==> config.mk <==
export PLATFORM = ihp-sg13g2
export DESIGN_NAME = fetch_stage_flat
export DESIGN_NICKNAME = d
export VERILOG_FILES = /design/src/rtl/fetch_stage_if.sv /design/src/rtl/fetch_stage.sv /design/src/flat_wrapper.sv
export SDC_FILE = /design/constraint.sdc
export NUM_CORES = 1
export LEC_CHECK = 0
export ABC_CLOCK_PERIOD_IN_PS = 1410
export BUFFER_PORTS_ARGS = -buffer_cell sg13g2_buf_4
export CAP_MARGIN = 20
export CORE_MARGIN = 20
export CORE_UTILIZATION = 40
export DETAILED_ROUTE_END_ITERATION = 10
export PLACE_DENSITY_LB_ADDON = 0.12
export SLEW_MARGIN = 5
export SYNTH_ARGS = -nofsm -noshare
export SYNTH_HDL_FRONTEND = slang
export SYNTH_SLANG_ARGS = --single-unit
==> constraint.sdc <==
create_clock -name clock -period 1.41 [get_ports clock]
set_input_delay 0.3525 -clock clock [delete_from_list [all_inputs] [get_ports clock]]
set_output_delay 0.3525 -clock clock [all_outputs]
set_load 0.01 [all_outputs]
==> src/rtl/fetch_stage_if.sv <==
// fetch_stage_if
//   Groups the fetch-stage control inputs, the instruction-memory port and the
//   IF/ID outputs into one bundle.
//   master : pipeline/environment side. It drives the stall, branch, flush and
//            imem data signals, and it observes the fetch outputs.
//   slave  : the fetch stage itself.
//   Handshake: there is no valid/ready pair. imem_addr_out is presented
//   combinationally from the PC register. imem_data_in must answer it before
//   the next posedge. stall_in is a level hold sampled at each posedge. While
//   it is high, nothing in the fetch stage advances.
interface fetch_stage_if;
  logic        stall_in;
  logic        branch_taken_in;
  logic [31:0] branch_target_in;
  logic        flush_in;
  logic [31:0] flush_target_in;
  logic [31:0] imem_addr_out;
  logic [31:0] imem_data_in;
  logic [31:0] pc_out;
  logic [31:0] id_pc_out;
  logic [31:0] id_instr_out;
  logic        id_valid_out;
  logic [15:0] stall_count_out;

  modport master (
    output stall_in, branch_taken_in, branch_target_in,
    output flush_in, flush_target_in, imem_data_in,
    input  imem_addr_out, pc_out, id_pc_out, id_instr_out,
    input  id_valid_out, stall_count_out
  );

  modport slave (
    input  stall_in, branch_taken_in, branch_target_in,
    input  flush_in, flush_target_in, imem_data_in,
    output imem_addr_out, pc_out, id_pc_out, id_instr_out,
    output id_valid_out, stall_count_out
  );
endinterface

==> src/rtl/fetch_stage.sv <==
// fetch_stage
//   Instruction-fetch stage plus the IF/ID pipeline register of a 5-stage MIPS
//   pipeline. It holds the PC and drives the instruction-memory address. Each
//   cycle it latches the fetched word and its PC into IF/ID for decode.
//   Ports:
//     clock : pipeline clock. All state changes on posedge.
//     reset : asynchronous, active-low.
//     bus   : fetch_stage_if.slave. It carries stall, branch and flush
//             controls, the imem address/data pair, the PC, the IF/ID fields
//             and a saturating stall counter.
//   Parameters:
//     RESET_PC   : PC loaded on reset.
//     DELAY_SLOT : 1 executes the instruction after a taken branch.
//                  0 squashes that instruction into a bubble.
module fetch_stage #(
  parameter logic [31:0] RESET_PC   = 32'h0000_0000,
  parameter bit          DELAY_SLOT = 1'b1
) (
  input  logic         clock,
  input  logic         reset,
  fetch_stage_if.slave bus
);

  localparam logic [31:0] ALIGN_MASK = 32'hFFFF_FFFC;

  logic [31:0] pc_q,       pc_d;
  logic [31:0] id_pc_q,    id_pc_d;
  logic [31:0] id_instr_q, id_instr_d;
  logic        id_valid_q, id_valid_d;
  logic [15:0] stall_cnt_q, stall_cnt_d;

  logic [31:0] branch_tgt;
  logic [31:0] flush_tgt;

  // Redirect targets are always word aligned. Any low bits set by the
  // producer are ignored.
  assign branch_tgt = bus.branch_target_in & ALIGN_MASK;
  assign flush_tgt  = bus.flush_target_in  & ALIGN_MASK;

  // Next-state logic. One priority chain serves both the PC and IF/ID:
  // flush > stall > branch > sequential.
  always_comb begin
    pc_d        = pc_q + 32'd4;   // modulo 2^32, so 0xFFFF_FFFC wraps to 0
    id_pc_d     = pc_q;
    id_instr_d  = bus.imem_data_in;
    id_valid_d  = 1'b1;
    stall_cnt_d = stall_cnt_q;

    if (bus.flush_in) begin
      pc_d       = flush_tgt;
      id_pc_d    = 32'h0;
      id_instr_d = 32'h0;
      id_valid_d = 1'b0;
    end else if (bus.stall_in) begin
      // The branch in ID is not resolved while stalled, so it is ignored
      // here. It must be re-presented on the first unstalled cycle.
      pc_d       = pc_q;
      id_pc_d    = id_pc_q;
      id_instr_d = id_instr_q;
      id_valid_d = id_valid_q;
      if (stall_cnt_q != 16'hFFFF) begin
        stall_cnt_d = stall_cnt_q + 16'd1;
      end
    end else if (bus.branch_taken_in) begin
      pc_d = branch_tgt;
      if (DELAY_SLOT == 1'b0) begin
        id_pc_d    = 32'h0;
        id_instr_d = 32'h0;
        id_valid_d = 1'b0;
      end
    end
  end

  always_ff @(posedge clock or negedge reset) begin
    if (!reset) begin
      pc_q        <= RESET_PC;
      id_pc_q     <= 32'h0;
      id_instr_q  <= 32'h0;
      id_valid_q  <= 1'b0;
      stall_cnt_q <= 16'h0;
    end else begin
      pc_q        <= pc_d;
      id_pc_q     <= id_pc_d;
      id_instr_q  <= id_instr_d;
      id_valid_q  <= id_valid_d;
      stall_cnt_q <= stall_cnt_d;
    end
  end

  assign bus.imem_addr_out   = pc_q;
  assign bus.pc_out          = pc_q;
  assign bus.id_pc_out       = id_pc_q;
  assign bus.id_instr_out    = id_instr_q;
  assign bus.id_valid_out    = id_valid_q;
  assign bus.stall_count_out = stall_cnt_q;

endmodule

==> src/flat_wrapper.sv <==
// flat-port wrapper written by rule: the top's interface ports become plain ports
module fetch_stage_flat 
#(
  parameter logic [31:0] RESET_PC   = 32'h0000_0000,
  parameter bit          DELAY_SLOT = 1'b1
)
  (clock, reset, bus_stall_in, bus_branch_taken_in, bus_branch_target_in, bus_flush_in, bus_flush_target_in, bus_imem_data_in, bus_imem_addr_out, bus_pc_out, bus_id_pc_out, bus_id_instr_out, bus_id_valid_out, bus_stall_count_out);
  fetch_stage_if bus_i ();
  input  logic clock;
  input  logic reset;
  input wire logic [$bits(bus_i.stall_in)-1:0] bus_stall_in;
  input wire logic [$bits(bus_i.branch_taken_in)-1:0] bus_branch_taken_in;
  input wire logic [$bits(bus_i.branch_target_in)-1:0] bus_branch_target_in;
  input wire logic [$bits(bus_i.flush_in)-1:0] bus_flush_in;
  input wire logic [$bits(bus_i.flush_target_in)-1:0] bus_flush_target_in;
  input wire logic [$bits(bus_i.imem_data_in)-1:0] bus_imem_data_in;
  output wire logic [$bits(bus_i.imem_addr_out)-1:0] bus_imem_addr_out;
  output wire logic [$bits(bus_i.pc_out)-1:0] bus_pc_out;
  output wire logic [$bits(bus_i.id_pc_out)-1:0] bus_id_pc_out;
  output wire logic [$bits(bus_i.id_instr_out)-1:0] bus_id_instr_out;
  output wire logic [$bits(bus_i.id_valid_out)-1:0] bus_id_valid_out;
  output wire logic [$bits(bus_i.stall_count_out)-1:0] bus_stall_count_out;
  assign bus_i.stall_in = bus_stall_in;
  assign bus_i.branch_taken_in = bus_branch_taken_in;
  assign bus_i.branch_target_in = bus_branch_target_in;
  assign bus_i.flush_in = bus_flush_in;
  assign bus_i.flush_target_in = bus_flush_target_in;
  assign bus_i.imem_data_in = bus_imem_data_in;
  assign bus_imem_addr_out = bus_i.imem_addr_out;
  assign bus_pc_out = bus_i.pc_out;
  assign bus_id_pc_out = bus_i.id_pc_out;
  assign bus_id_instr_out = bus_i.id_instr_out;
  assign bus_id_valid_out = bus_i.id_valid_out;
  assign bus_stall_count_out = bus_i.stall_count_out;
  fetch_stage #(.RESET_PC(RESET_PC), .DELAY_SLOT(DELAY_SLOT)) u_core (.clock(clock), .reset(reset), .bus(bus_i));
endmodule
**Word-level counts from Yosys, hierarchy flattened**

Cells that the tools add are included.

- Register bits: 113
- Bits in latches: 0
- RAM bits: 0
- Bits in read-only memories: 0
- Bits of input ports: 101
- Output and inout port bits: 145
- Word-level logic and storage cells: 20
- Memories: 0

- Add/sub/neg operators: 2
- Multiply operators: 0
- Div/mod/pow operators: 0
- Order comparisons: 0
- Equality and inequality tests: 2
- Shift operators: 0
- Mux-type cells: 9
- Bitwise operators: 1
- Reductions and logical operators: 1

Operators by type and width:

| operator | number |
|---|---|
| $mux W32 | 7 |
| $add A32 B3 Y32 const B | 1 |
| $add A16 B1 Y16 const B | 1 |
| $ne A16 B16 Y1 const B | 1 |
| $reduce_and A3 Y1 | 1 |
| $mux W1 | 2 |
| $ne A2 B1 Y1 const B | 1 |
| $not A1 Y1 | 1 |

**Longest topological paths before layout**

Gate-level depths: netlist of the first run.

- Depth after elaboration: 4
- Depth in mapped cells: 8
- Depth with buffers taken out: 5

**Least setup slack after synthesis of the first run**

No wires, ideal clock.

- Path type: input to register
- Start point: in bus_flush_in
- End point: reg u_core.stall_cnt_q[12], in the netlist u_core.bus.stall_count_out[12]
- Setup time: 0.123 ns
- Arrival: 1.197 ns
- Data required time: 1.287 ns
- Setup slack: 0.089 ns
- Stages on the path: 8
- Path buffers: 3
- Cell sequence: buf_4 nand2b_1 buf_2 nor4_2 and3_1 buf_2 nand3_1 xnor2_1

- Cells in the longest elaborated chain, start to end: 2

Ends and longest elaborated chain:

| item | line | RTL |
|---|---|---|
| start, declared | flat_wrapper.sv:14 | `input wire logic [$bits(bus_i.flush_in)-1:0] bus_flush_in;` |
| $not A1 Y1 (no source line) | n/a |  |
| $reduce_and A3 Y1 (no source line) | n/a |  |
| end signal, assigned | fetch_stage.sv:86 | `stall_cnt_q <= stall_cnt_d;` |
| end, declared | fetch_stage.sv:30 | `logic [15:0] stall_cnt_q, stall_cnt_d;` |

No other way between the ends.
A chain may end at the register's enable or synchronous reset.

**Final worst setup path of the first run**

- Start point: reg u_core.pc_q[17], in the netlist u_core.bus.imem_addr_out[17]
- End point: reg u_core.pc_q[31], in the netlist u_core.bus.imem_addr_out[31]

- Cells in the longest elaborated chain, start to end: 4

Ends and longest elaborated chain:

| item | line | RTL |
|---|---|---|
| start, declared | fetch_stage.sv:26 | `logic [31:0] pc_q, pc_d;` |
| start signal, assigned | fetch_stage.sv:82 | `pc_q <= pc_d;` |
| $add A32 B3 Y32 | fetch_stage.sv:43 | `pc_d = pc_q + 32'd4;` |
| $mux W32 | fetch_stage.sv:64 | `end else if (bus.branch_taken_in) begin` |
| $mux W32 | fetch_stage.sv:54 | `end else if (bus.stall_in) begin` |
| $mux W32 | fetch_stage.sv:49 | `if (bus.flush_in) begin` |

No other way between the ends. The select of a mux whose other input is x is not followed.

==> results.ini, run 1 <==
[yosys]
synth_warnings=1
synthTopCellsByCount=a21oi_1 (116), dfrbpq_1 (110), nand2_1 (93), nand2b_1 (70), buf_1 (67)
synthMostInstantiatedCell=a21oi_1
yosys.area.top_type_share_pct=49.2
yosysTopAreaCell=dfrbpq_1
syn-mean-instance-area_um2=15.4
syn_area_mm2=0.0110
synth_ff_type=dfrbpq_1
netlist_top_cells_area=dfrbpq_1 (49%), a21oi_1 (9.6%), nand2_1 (6.2%)
synthCells=713
ys_types=35
ys_seq_area_share_pct=49.2
ys_seq_elements=110

[placed_design]
place_hpwl_um=24400
io_buffers=237
place_congestion=0.611

[global_route]
overflow=0
grt_usage_pct=9.26
grt_pass1_vias=6073
grt_pass1_wl_um=44200
grt_max_degree=17
grt_antenna_before_repair=0

[clocking]
cts_tree=built
clk_latency_ns=0.30
ctsHoldBuffers=0
post-cts-setup-buffer-count=0
clk_pin_slew_ns=0.03
cts_root_buf=buf_8
clockBufferDepth=2
cts_max_level=4
numClockSinks=110
cts_inserted_buffers=17
post_cts_resized=0

[timing]
period_share_pct=95.9
clock-skew-final_ns=0.00565
hold_violations=0
setup_violations=0
relSlewSlack_pct=89.4
timing.fmax_mhz=740
drv_fanout=1
holdWs_ns=0.232
fin_crit_ns=1.35
tightest_slew_ns=0.266
fin_tns_setup_ns=0
slew_viol_final=0

[route]
drt-initial-drc-count=186
drt-pass1-iter-count=4
vias=5902
wl_um=29400
drc=0
drtAntennaViolNets=0
vias_per_cell=5.90
wl_per_cell_um=29.4

[worst_setup_path]
cp-end-kind=flop
startpoint_type=flop
crit_start=u_core.bus.imem_addr_out[17]
rr_startpoint=u_core.bus.imem_addr_out[17]
cp.required_ns=1.59
critPathArrivalTime_ns=1.53
crit_type=reg2reg
cp_max_fo=5

[pwr]
p_leak_uw=0.841
power_density_mw_per_mm2=578
max-vdd-ir-drop_v=0.00803

[die]
die_area_mm2=0.0422
ios=246
tap-cell-count=0
initial_utilization_pct=40.8
die_w_um=206
die_y_um=206
rows=43
core_area_mm2=0.0268

[final_layout]
diodes=0
area_delta_synth_final_pct=39.3
layout.nets=1101
drive_gt1_share_pct=28.3

[min_path]
hp-start=bus_flush_target_in[2]
hold_path_class=in2reg

[outcome]
violations=fanout limit
status=complete, but fails checks

[job]
max_cap_violations=0

-- sequential cells by signal, summed over array words and instances, names as in the netlist --
name	flops
u_core.bus.id_instr_out	32
u_core.bus.imem_addr_out	30
u_core.bus.id_valid_out	1
u_core.bus.id_pc_out	31
u_core.bus.stall_count_out	16
-- final timing paths --
check | endpoint | slack, ns | depth (start not counted)
min in group asynchronous | u_core.bus.id_pc_out[15] | 0.28 | 1
worst min-delay path | u_core.bus.imem_addr_out[2] | 0.23 | 3
worst max-delay path | u_core.bus.imem_addr_out[31] | 0.06 | 6
worst max register to register | u_core.bus.imem_addr_out[31] | 0.06 | 6
worst min register to register | u_core.bus.stall_count_out[12] | 0.30 | 1
max in group asynchronous | u_core.bus.id_instr_out[20] | 0.69 | 3
-- cells in the final DEF, fill, tap and decap left out, drive strengths merged --
cell / Yosys / final
a21o: 10 / 10
a21oi: 117 / 117
a221oi: 7 / 7
a22oi: 8 / 8
and2: 12 / 12
and3: 6 / 6
and4: 7 / 7
buf: 91 / 373
dfrbpq: 110 / 110
inv: 22 / 24
mux2: 1 / 1
nand2: 93 / 93
nand2b: 70 / 70
nand3: 20 / 20
nand3b: 3 / 3
nand4: 14 / 14
nor2: 27 / 27
nor2b: 13 / 13
nor3: 14 / 14
nor4: 11 / 11
o21ai: 38 / 38
or2: 4 / 4
or3: 2 / 2
or4: 1 / 1
tielo: 1 / 4
xnor2: 7 / 7
xor2: 4 / 4
-- critical path, stage by stage, from the launching register on --
cell      delay (ns)
dfrbpq_1        0.24
nand4_1         0.21
nor4_2          0.27
nand4_1         0.20
buf_2           0.13
xor2_1          0.11
a21oi_2         0.08
-- layer usage --
metal | share of wire [%] | vias to the layer above | routed length [um] | GRT usage (%)
Metal1 | - | 3047 | - | -
Metal5 | 0 | - | 0 | 0
Metal2 | 52 | 2764 | 15200 | 22.6
Metal4 | 1.4 | 0 | 426 | 0.0853
Metal3 | 47 | 91 | 13800 | 15.2
-- power by group --
group	internal, uW	total, uW	switching, uW
combinational	778	1460	686
clock	1700	2590	883
sequential	4590	4770	178
total	7070	8820	1750
-- cell type report --
class,instances,area (um^2)
flip-flops and latches,110,5390
clock inverters,2,10.9
clock buffers,17,749
multi-input cells,489,4550
fillers,1476,11600
tie cells,4,29.0
repair buffers,356,4410
inverters,22,120
-- kinds of logic after synthesis --
kind of cell / count (synthesis) / share of synthesized area, %
AND/OR/NAND/NOR: 297 / 24.1
multiplexers: 1 / 0.166
buffers and inverters: 113 / 9.22
other: 1 / 0.0662
flip-flops: 110 / 49.2
XOR/XNOR: 11 / 1.46
AO/OA/AOI/OAI: 180 / 15.8
-- stage by stage --
stage                     instance area (um^2)  setup slack, ns  power, uW  instances  utilization (%)
after floorplan                          11000           0.0893       5410        716                -
after global placement                   14500           0.0247       6250        980             54.0
after detailed placement                 14500          -0.0101       6280        980             54.0
after CTS                                15300           0.0662       8890        999             56.8
after global routing                     15300        -0.000202       9140       1000             56.9
final                                    15300           0.0584       8820       1000             56.9
Power figures use the tool's default switching activity.
==> inputs of run 2 (changes only) <==
CORE_MARGIN = 30   (was 20)
==> run 2 against run 1 <==
The flow still finishes with violations (fanout limit). Flip-flop and latch count unchanged. Hold slack worse by 0.012 ns. Clock-buffer cell count unchanged.
==> results.ini, run 2 (synthesis results as in run 1) <==
[route]
drtAntennaViolNets=0  ; unchanged
wl_um=31400  ; +6.8%
vias_per_cell=5.84  ; -1.0%
drt-initial-drc-count=233  ; +25%
top_layer=Metal4
wl_per_cell_um=31.3  ; +6.4%
drt-pass1-iter-count=4  ; unchanged
wl_metal2_um=16100  ; +6.2%
drc=0  ; unchanged
wl_metal4_um=514  ; +21%
wl_metal3_um=14800  ; +7.0%
vias=5866  ; -0.61%

[timing]
clock-skew-final_ns=0.0118  ; +0.00611 ns
setup_violations=0  ; unchanged
grt_setup_unrepaired=no
drv_fanout=1  ; unchanged
relSlewSlack_pct=89.9  ; +0.53 points
slew_viol_final=0  ; unchanged
period_share_pct=92.2  ; -3.6 points
hold_violations=0  ; unchanged
fin_crit_ns=1.30  ; -0.0514 ns
timing.fmax_mhz=769  ; +4.0%
fin_tns_setup_ns=0  ; unchanged
tightest_slew_ns=0.252  ; -0.0133 ns

[final_layout]
final_cell_mix=buf_4 (238), a21oi_1 (116), buf_1 (110), dfrbpq_1 (110), nand2_1 (93)
fin_cells=1004  ; +0.40%
area_delta_synth_final_pct=39.2  ; about the same
multiInputGateArea_mm2=0.00455  ; unchanged
n_fill_cell=1498  ; +1.5%
diodes=0  ; unchanged
drive_gt1_share_pct=27.4  ; -0.91 points
design_area_mm2=0.0153  ; about the same
largest_reg_flops=32  ; unchanged
register_area_mm2=0.00539  ; unchanged
final_common_cell=buf_4
layout.nets=1105  ; +0.36%

[job]
max_cap_violations=0  ; unchanged

[pwr]
power_density_mw_per_mm2=578  ; about the same
p_int_uw=7070  ; about the same
swShare_pct=19.8  ; about the same
p_leak_uw=0.838  ; -0.33%
p_seq_share_pct=54.1  ; about the same
p_switching_uw=1750  ; +0.11%
p_clk_share_pct=29.3  ; about the same
max-vdd-ir-drop_v=0.0298  ; +270%
combPwrFrac_pct=16.7  ; about the same

[min_path]
hp-start=bus_flush_target_in[2]
hold_path_end=u_core.bus.imem_addr_out[2]
holdPathStages=3  ; unchanged
hold_path_class=in2reg

[worst_setup_path]
cp-end-kind=flop
critPathArrivalTime_ns=1.48  ; -0.05 ns
cp.required_ns=1.59  ; about the same
r2r_end=u_core.bus.imem_addr_out[29]
startpoint_type=flop
reg2reg_slack_ns=0.11  ; +0.05 ns
r2r_cells=6  ; unchanged
cp_max_fo=6  ; +1
rr_startpoint=u_core.bus.imem_addr_out[17]
crit_type=reg2reg

[clocking]
cts_tree=built
post_cts_resized=0  ; unchanged
post-cts-setup-buffer-count=0  ; unchanged
cts_max_level=4  ; unchanged
clk_pin_slew_ns=0.03  ; about the same
ctsHoldBuffers=0  ; unchanged
clockBufferDepth=2  ; unchanged
clk_latency_ns=0.31  ; about the same
numClockSinks=110  ; unchanged
cts_inserted_buffers=17  ; unchanged
cts_root_buf=buf_8

[global_route]
overflow=0  ; unchanged
grt_antenna_before_repair=0  ; unchanged
grt_usage_pct=8.20  ; -1.1 points
grt_max_degree=17  ; unchanged
grt_pass1_wl_um=46300  ; +4.7%
grt_pass1_vias=6112  ; +0.64%

[outcome]
status=complete, but fails checks
violations=fanout limit

[die]
ios=246  ; unchanged
die_y_um=226  ; +9.7%
core_area_mm2=0.0268  ; unchanged
die_area_mm2=0.0509  ; +20%
tap-cell-count=0  ; unchanged
rows=43  ; unchanged
die_w_um=226  ; +9.7%
initial_utilization_pct=40.8  ; unchanged

[placed_design]
dp_cells=985  ; +0.51%
io_buffers=237  ; unchanged
placed_cell_area_mm2=0.0145  ; about the same
place_congestion=0.611  ; about the same
place_hpwl_um=26800  ; +9.8%

run 2: changes by cell type in the layout (fill, tap and decap cells not counted):
cell,before,now
buf_8,5,4
buf_1,98,110
buf_4,239,238
buf_2,15,9
run 2: layout make-up:
| class | count | share of cell area [%] |
|---|---|---|
| flip-flops and latches | 110 | 35.3 |
| multi-input cells | 489 | 29.8 |
| clock inverters | 2 | 0.0714 |
| inverters | 22 | 0.785 |
| clock buffers | 17 | 4.91 |
| repair buffers | 360 | 28.9 |
| tie cells | 4 | 0.190 |
run 2: layer usage:
layer | track usage (%) | vias up
Metal2 | 19.9 | 2718
Metal5 | 0 | -
Metal1 | - | 3056
Metal3 | 13.5 | 92
Metal4 | 0 | 0
run 2: per-stage QoR:
stage          total power, uW  worst slack, ns  utilization [%]  hold WS, ns
2_1_floorplan             5410           0.0893                -        0.289
3_3_place_gp              6270           0.0511             54.0        0.288
3_5_place_dp              6300          0.00408             54.0        0.295
4_1_cts                   8910            0.104             56.8        0.201
5_1_grt                   9160           0.0199             56.8        0.176
6_report                  8820            0.110             56.8        0.220
run 2: worst max-delay path, cell delays in order (launching register included):
cell and delay, ns:
dfrbpq_1 0.25, nand4_1 0.23, nor4_2 0.19, buf_1 0.15
nand3_1 0.11, a221oi_1 0.18, nor3_2 0.07
run 2: worst max path at each step:
stage                                             from                              to  slack [ns]  cells past startpoint
after global routing       u_core.bus.imem_addr_out[2]     u_core.bus.imem_addr_out[9]        0.02                      6
final                     u_core.bus.imem_addr_out[17]    u_core.bus.imem_addr_out[29]        0.11                      6
after CTS                 u_core.bus.imem_addr_out[17]    u_core.bus.imem_addr_out[31]        0.10                      5
after floorplan                           bus_flush_in  u_core.bus.stall_count_out[12]        0.09                      8
after global placement                    bus_flush_in  u_core.bus.stall_count_out[12]        0.05                      6
after detailed placement                  bus_flush_in  u_core.bus.stall_count_out[12]       0.004                      6
run 2: power groups by stage:
stage	clock network, uW	logic, uW	registers [uW]
global route	2760	1610	4790
detailed placement	0	1490	4800
global placement	0	1470	4800
finish	2580	1470	4770
floorplan	0	560	4850
CTS	2640	1500	4770
==> inputs of run 3 (changes only) <==
CELL_PAD_IN_SITES_DETAIL_PLACEMENT = 1   (was unset)
CELL_PAD_IN_SITES_GLOBAL_PLACEMENT = 2   (was unset)
CORE_UTILIZATION = 31   (was 40)
GPL_ROUTABILITY_DRIVEN = 0   (was unset)
==> run 3 against run 2 <==
Routed wire length is 13% higher. Sequential power barely moved. The flow still finishes with violations (fanout limit). Largest power group unchanged. Clock power is 2% higher. Critical path depth down 1. Critical endpoint is now u_core.bus.imem_addr_out[24].
==> results.ini, run 3 (synthesis results as in run 1) <==
[outcome]
status=complete, but fails checks
violations=fanout limit

[global_route]
overflow=0  ; unchanged
grt_antenna_before_repair=0  ; unchanged
grt_max_degree=17  ; unchanged
grt_pass1_vias=6536  ; +6.9%
grt_pass1_wl_um=52000  ; +12%
grt_usage_pct=7.63  ; -0.57 points

[worst_setup_path]
cp_top_family=simple AND/OR/NAND/NOR gates
r2r_cells=5  ; -1
crit_type=reg2reg
crit_slowest_cell=nand3_1
startpoint_type=flop
crit_start=u_core.bus.imem_addr_out[10]
r2r_end=u_core.bus.imem_addr_out[24]
cp-end-kind=flop
critPathArrivalTime_ns=1.48  ; about the same
reg2reg_slack_ns=0.11  ; about the same
max_stage_delay_ns=0.31  ; +0.06 ns
critical_path.cell_chain=and4_1 > nand3_1 > nor4_1 > o21ai_1 > a21o_1
rr_startpoint=u_core.bus.imem_addr_out[10]
cp_max_fo=6  ; unchanged
cp.required_ns=1.60  ; about the same
path_buf_inv=0  ; -1

[pwr]
p_clk_share_pct=29.5  ; +0.2 points
power_density_mw_per_mm2=581  ; +0.53%
max-vdd-ir-drop_v=0.00499  ; -83%
p_switching_uw=1830  ; +4.8%
p_seq_share_pct=53.5  ; -0.6 points
p_leak_uw=1.24  ; +47%
combPwrFrac_pct=17.1  ; +0.4 points
p_int_uw=7080  ; +0.14%
swShare_pct=20.6  ; +0.73 points

[route]
wl_metal4_um=173  ; -66%
vias_per_cell=5.84  ; about the same
vias=5894  ; +0.48%
wl_metal3_um=16700  ; +13%
wl_metal2_um=18700  ; +16%
drtAntennaViolNets=0  ; unchanged
wl_per_cell_um=35.2  ; +13%
drt-pass1-iter-count=4  ; unchanged
drc=0  ; unchanged
drt-initial-drc-count=281  ; +21%
wl_um=35500  ; +13%

[final_layout]
largest_reg_flops=32  ; unchanged
layout.nets=1110  ; +0.45%
drive_gt1_share_pct=28.1  ; +0.76 points
final_cell_mix=buf_4 (241), a21oi_1 (116), dfrbpq_1 (109)
area_delta_synth_final_pct=40.0
n_fill_cell=2430  ; +62%
final_common_cell=buf_4
diodes=0  ; unchanged

[clocking]
clockBufferDepth=2  ; unchanged
numClockSinks=110  ; unchanged
cts_tree=built
cts_max_level=4  ; unchanged
clk_latency_ns=0.30  ; about the same
cts_root_buf=buf_8
clk_pin_slew_ns=0.03  ; about the same
ctsHoldBuffers=0  ; unchanged
cts_inserted_buffers=17  ; unchanged

[timing]
setup_violations=0  ; unchanged
timing.fmax_mhz=771  ; +0.31%
drv_fanout=1  ; unchanged
grt_setup_unrepaired=no
relSlewSlack_pct=87.1  ; -2.8 points
period_share_pct=91.9  ; -0.28 points
fin_crit_ns=1.30  ; -0.00400 ns
fin_tns_setup_ns=0  ; unchanged
slew_viol_final=0  ; unchanged
finalWorstSetupSlack_ns=0.114  ; +0.00400 ns
tightest_slew_ns=0.323  ; +0.0708 ns
holdWs_ns=0.227  ; +0.00712 ns
hold_violations=0  ; unchanged
clock-skew-final_ns=0.00748  ; -0.00428 ns

[placed_design]
place_hpwl_um=30200  ; +13%
io_buffers=237  ; unchanged
place_ws_ns=0.0284  ; +0.0243 ns

[die]
rows=49  ; +14%
core_area_mm2=0.0348  ; +30%
die_w_um=248  ; +10%
initial_utilization_pct=31.5  ; -9.3 points
die_area_mm2=0.0615  ; +21%
die_y_um=248  ; +10%
ios=246  ; unchanged
tap-cell-count=0  ; unchanged

[min_path]
hold_path_class=in2reg
hp-start=bus_flush_target_in[2]
hold_path_end=u_core.bus.imem_addr_out[2]
holdPathStages=3  ; unchanged

[job]
max_cap_violations=0  ; unchanged

## run 3: cell types whose count changed in the layout (fill, tap and decap cells not counted)
cell	change
buf_1	-3
buf_2	+4
buf_4	+3
buf_8	+1
dfrbpq_1	-1
dfrbpq_2	+1
## run 3: routing by layer
layer | up-vias | share of wire [%] | global-route usage (%)
Metal1 | 3062 | - | -
Metal2 | 2786 | 53 | 18.2
Metal3 | 46 | 47 | 12.8
Metal4 | 0 | 0.49 | 0
Metal5 | - | 0 | 0
## run 3: power groups by stage
stage / clock (uW) / sequential [uW] / combinational (uW)
after floorplan: 0 / 4850 / 560
after global placement: 0 / 4800 / 1520
after detailed placement: 0 / 4810 / 1560
after CTS: 2690 / 4770 / 1560
after global routing: 2790 / 4800 / 1680
final: 2630 / 4770 / 1520
## run 3: how the worst max path moves through the flow
stage	end	slack, ns	cells after the start
6_report	u_core.bus.imem_addr_out[24]	0.11	5
3_5_place_dp	u_core.bus.stall_count_out[12]	0.03	6
5_1_grt	u_core.bus.imem_addr_out[28]	0.005	6
3_3_place_gp	u_core.bus.stall_count_out[12]	0.06	6
2_1_floorplan	u_core.bus.stall_count_out[12]	0.09	8
4_1_cts	u_core.bus.imem_addr_out[22]	0.08	6
## run 3: per-stage QoR
stage	utilization, %	total power (uW)	instances	cell area, um^2
finish	44.1	8910	1009	15300
detailed placement	41.9	6360	989	14600
floorplan	-	5410	716	11000
CTS	44.1	9020	1008	15300
global route	44.1	9260	1009	15300
global placement	41.9	6320	989	14600
## run 3: cell type report
type / count / area (um^2) / area share (%)
Sequential cell: 110 / 5390 / 35.1
Multi-Input combinational cell: 489 / 4550 / 29.7
Timing Repair Buffer: 365 / 4490 / 29.3
Inverter: 22 / 120 / 0.781
Tie cell: 4 / 29.0 / 0.189
Clock buffer: 17 / 749 / 4.89
Clock inverter: 2 / 10.9 / 0.0710
## run 3: timing repair
item | in CTS | in global routing
resized for setup | 0 | 1
setup buffers | 0 | 1
setup endpoints to repair | 0 | 3
## run 3: worst min-delay path: stages
cell,delay (ns)
buf_4,0.06
inv_1,0.03
a21oi_1,0.05
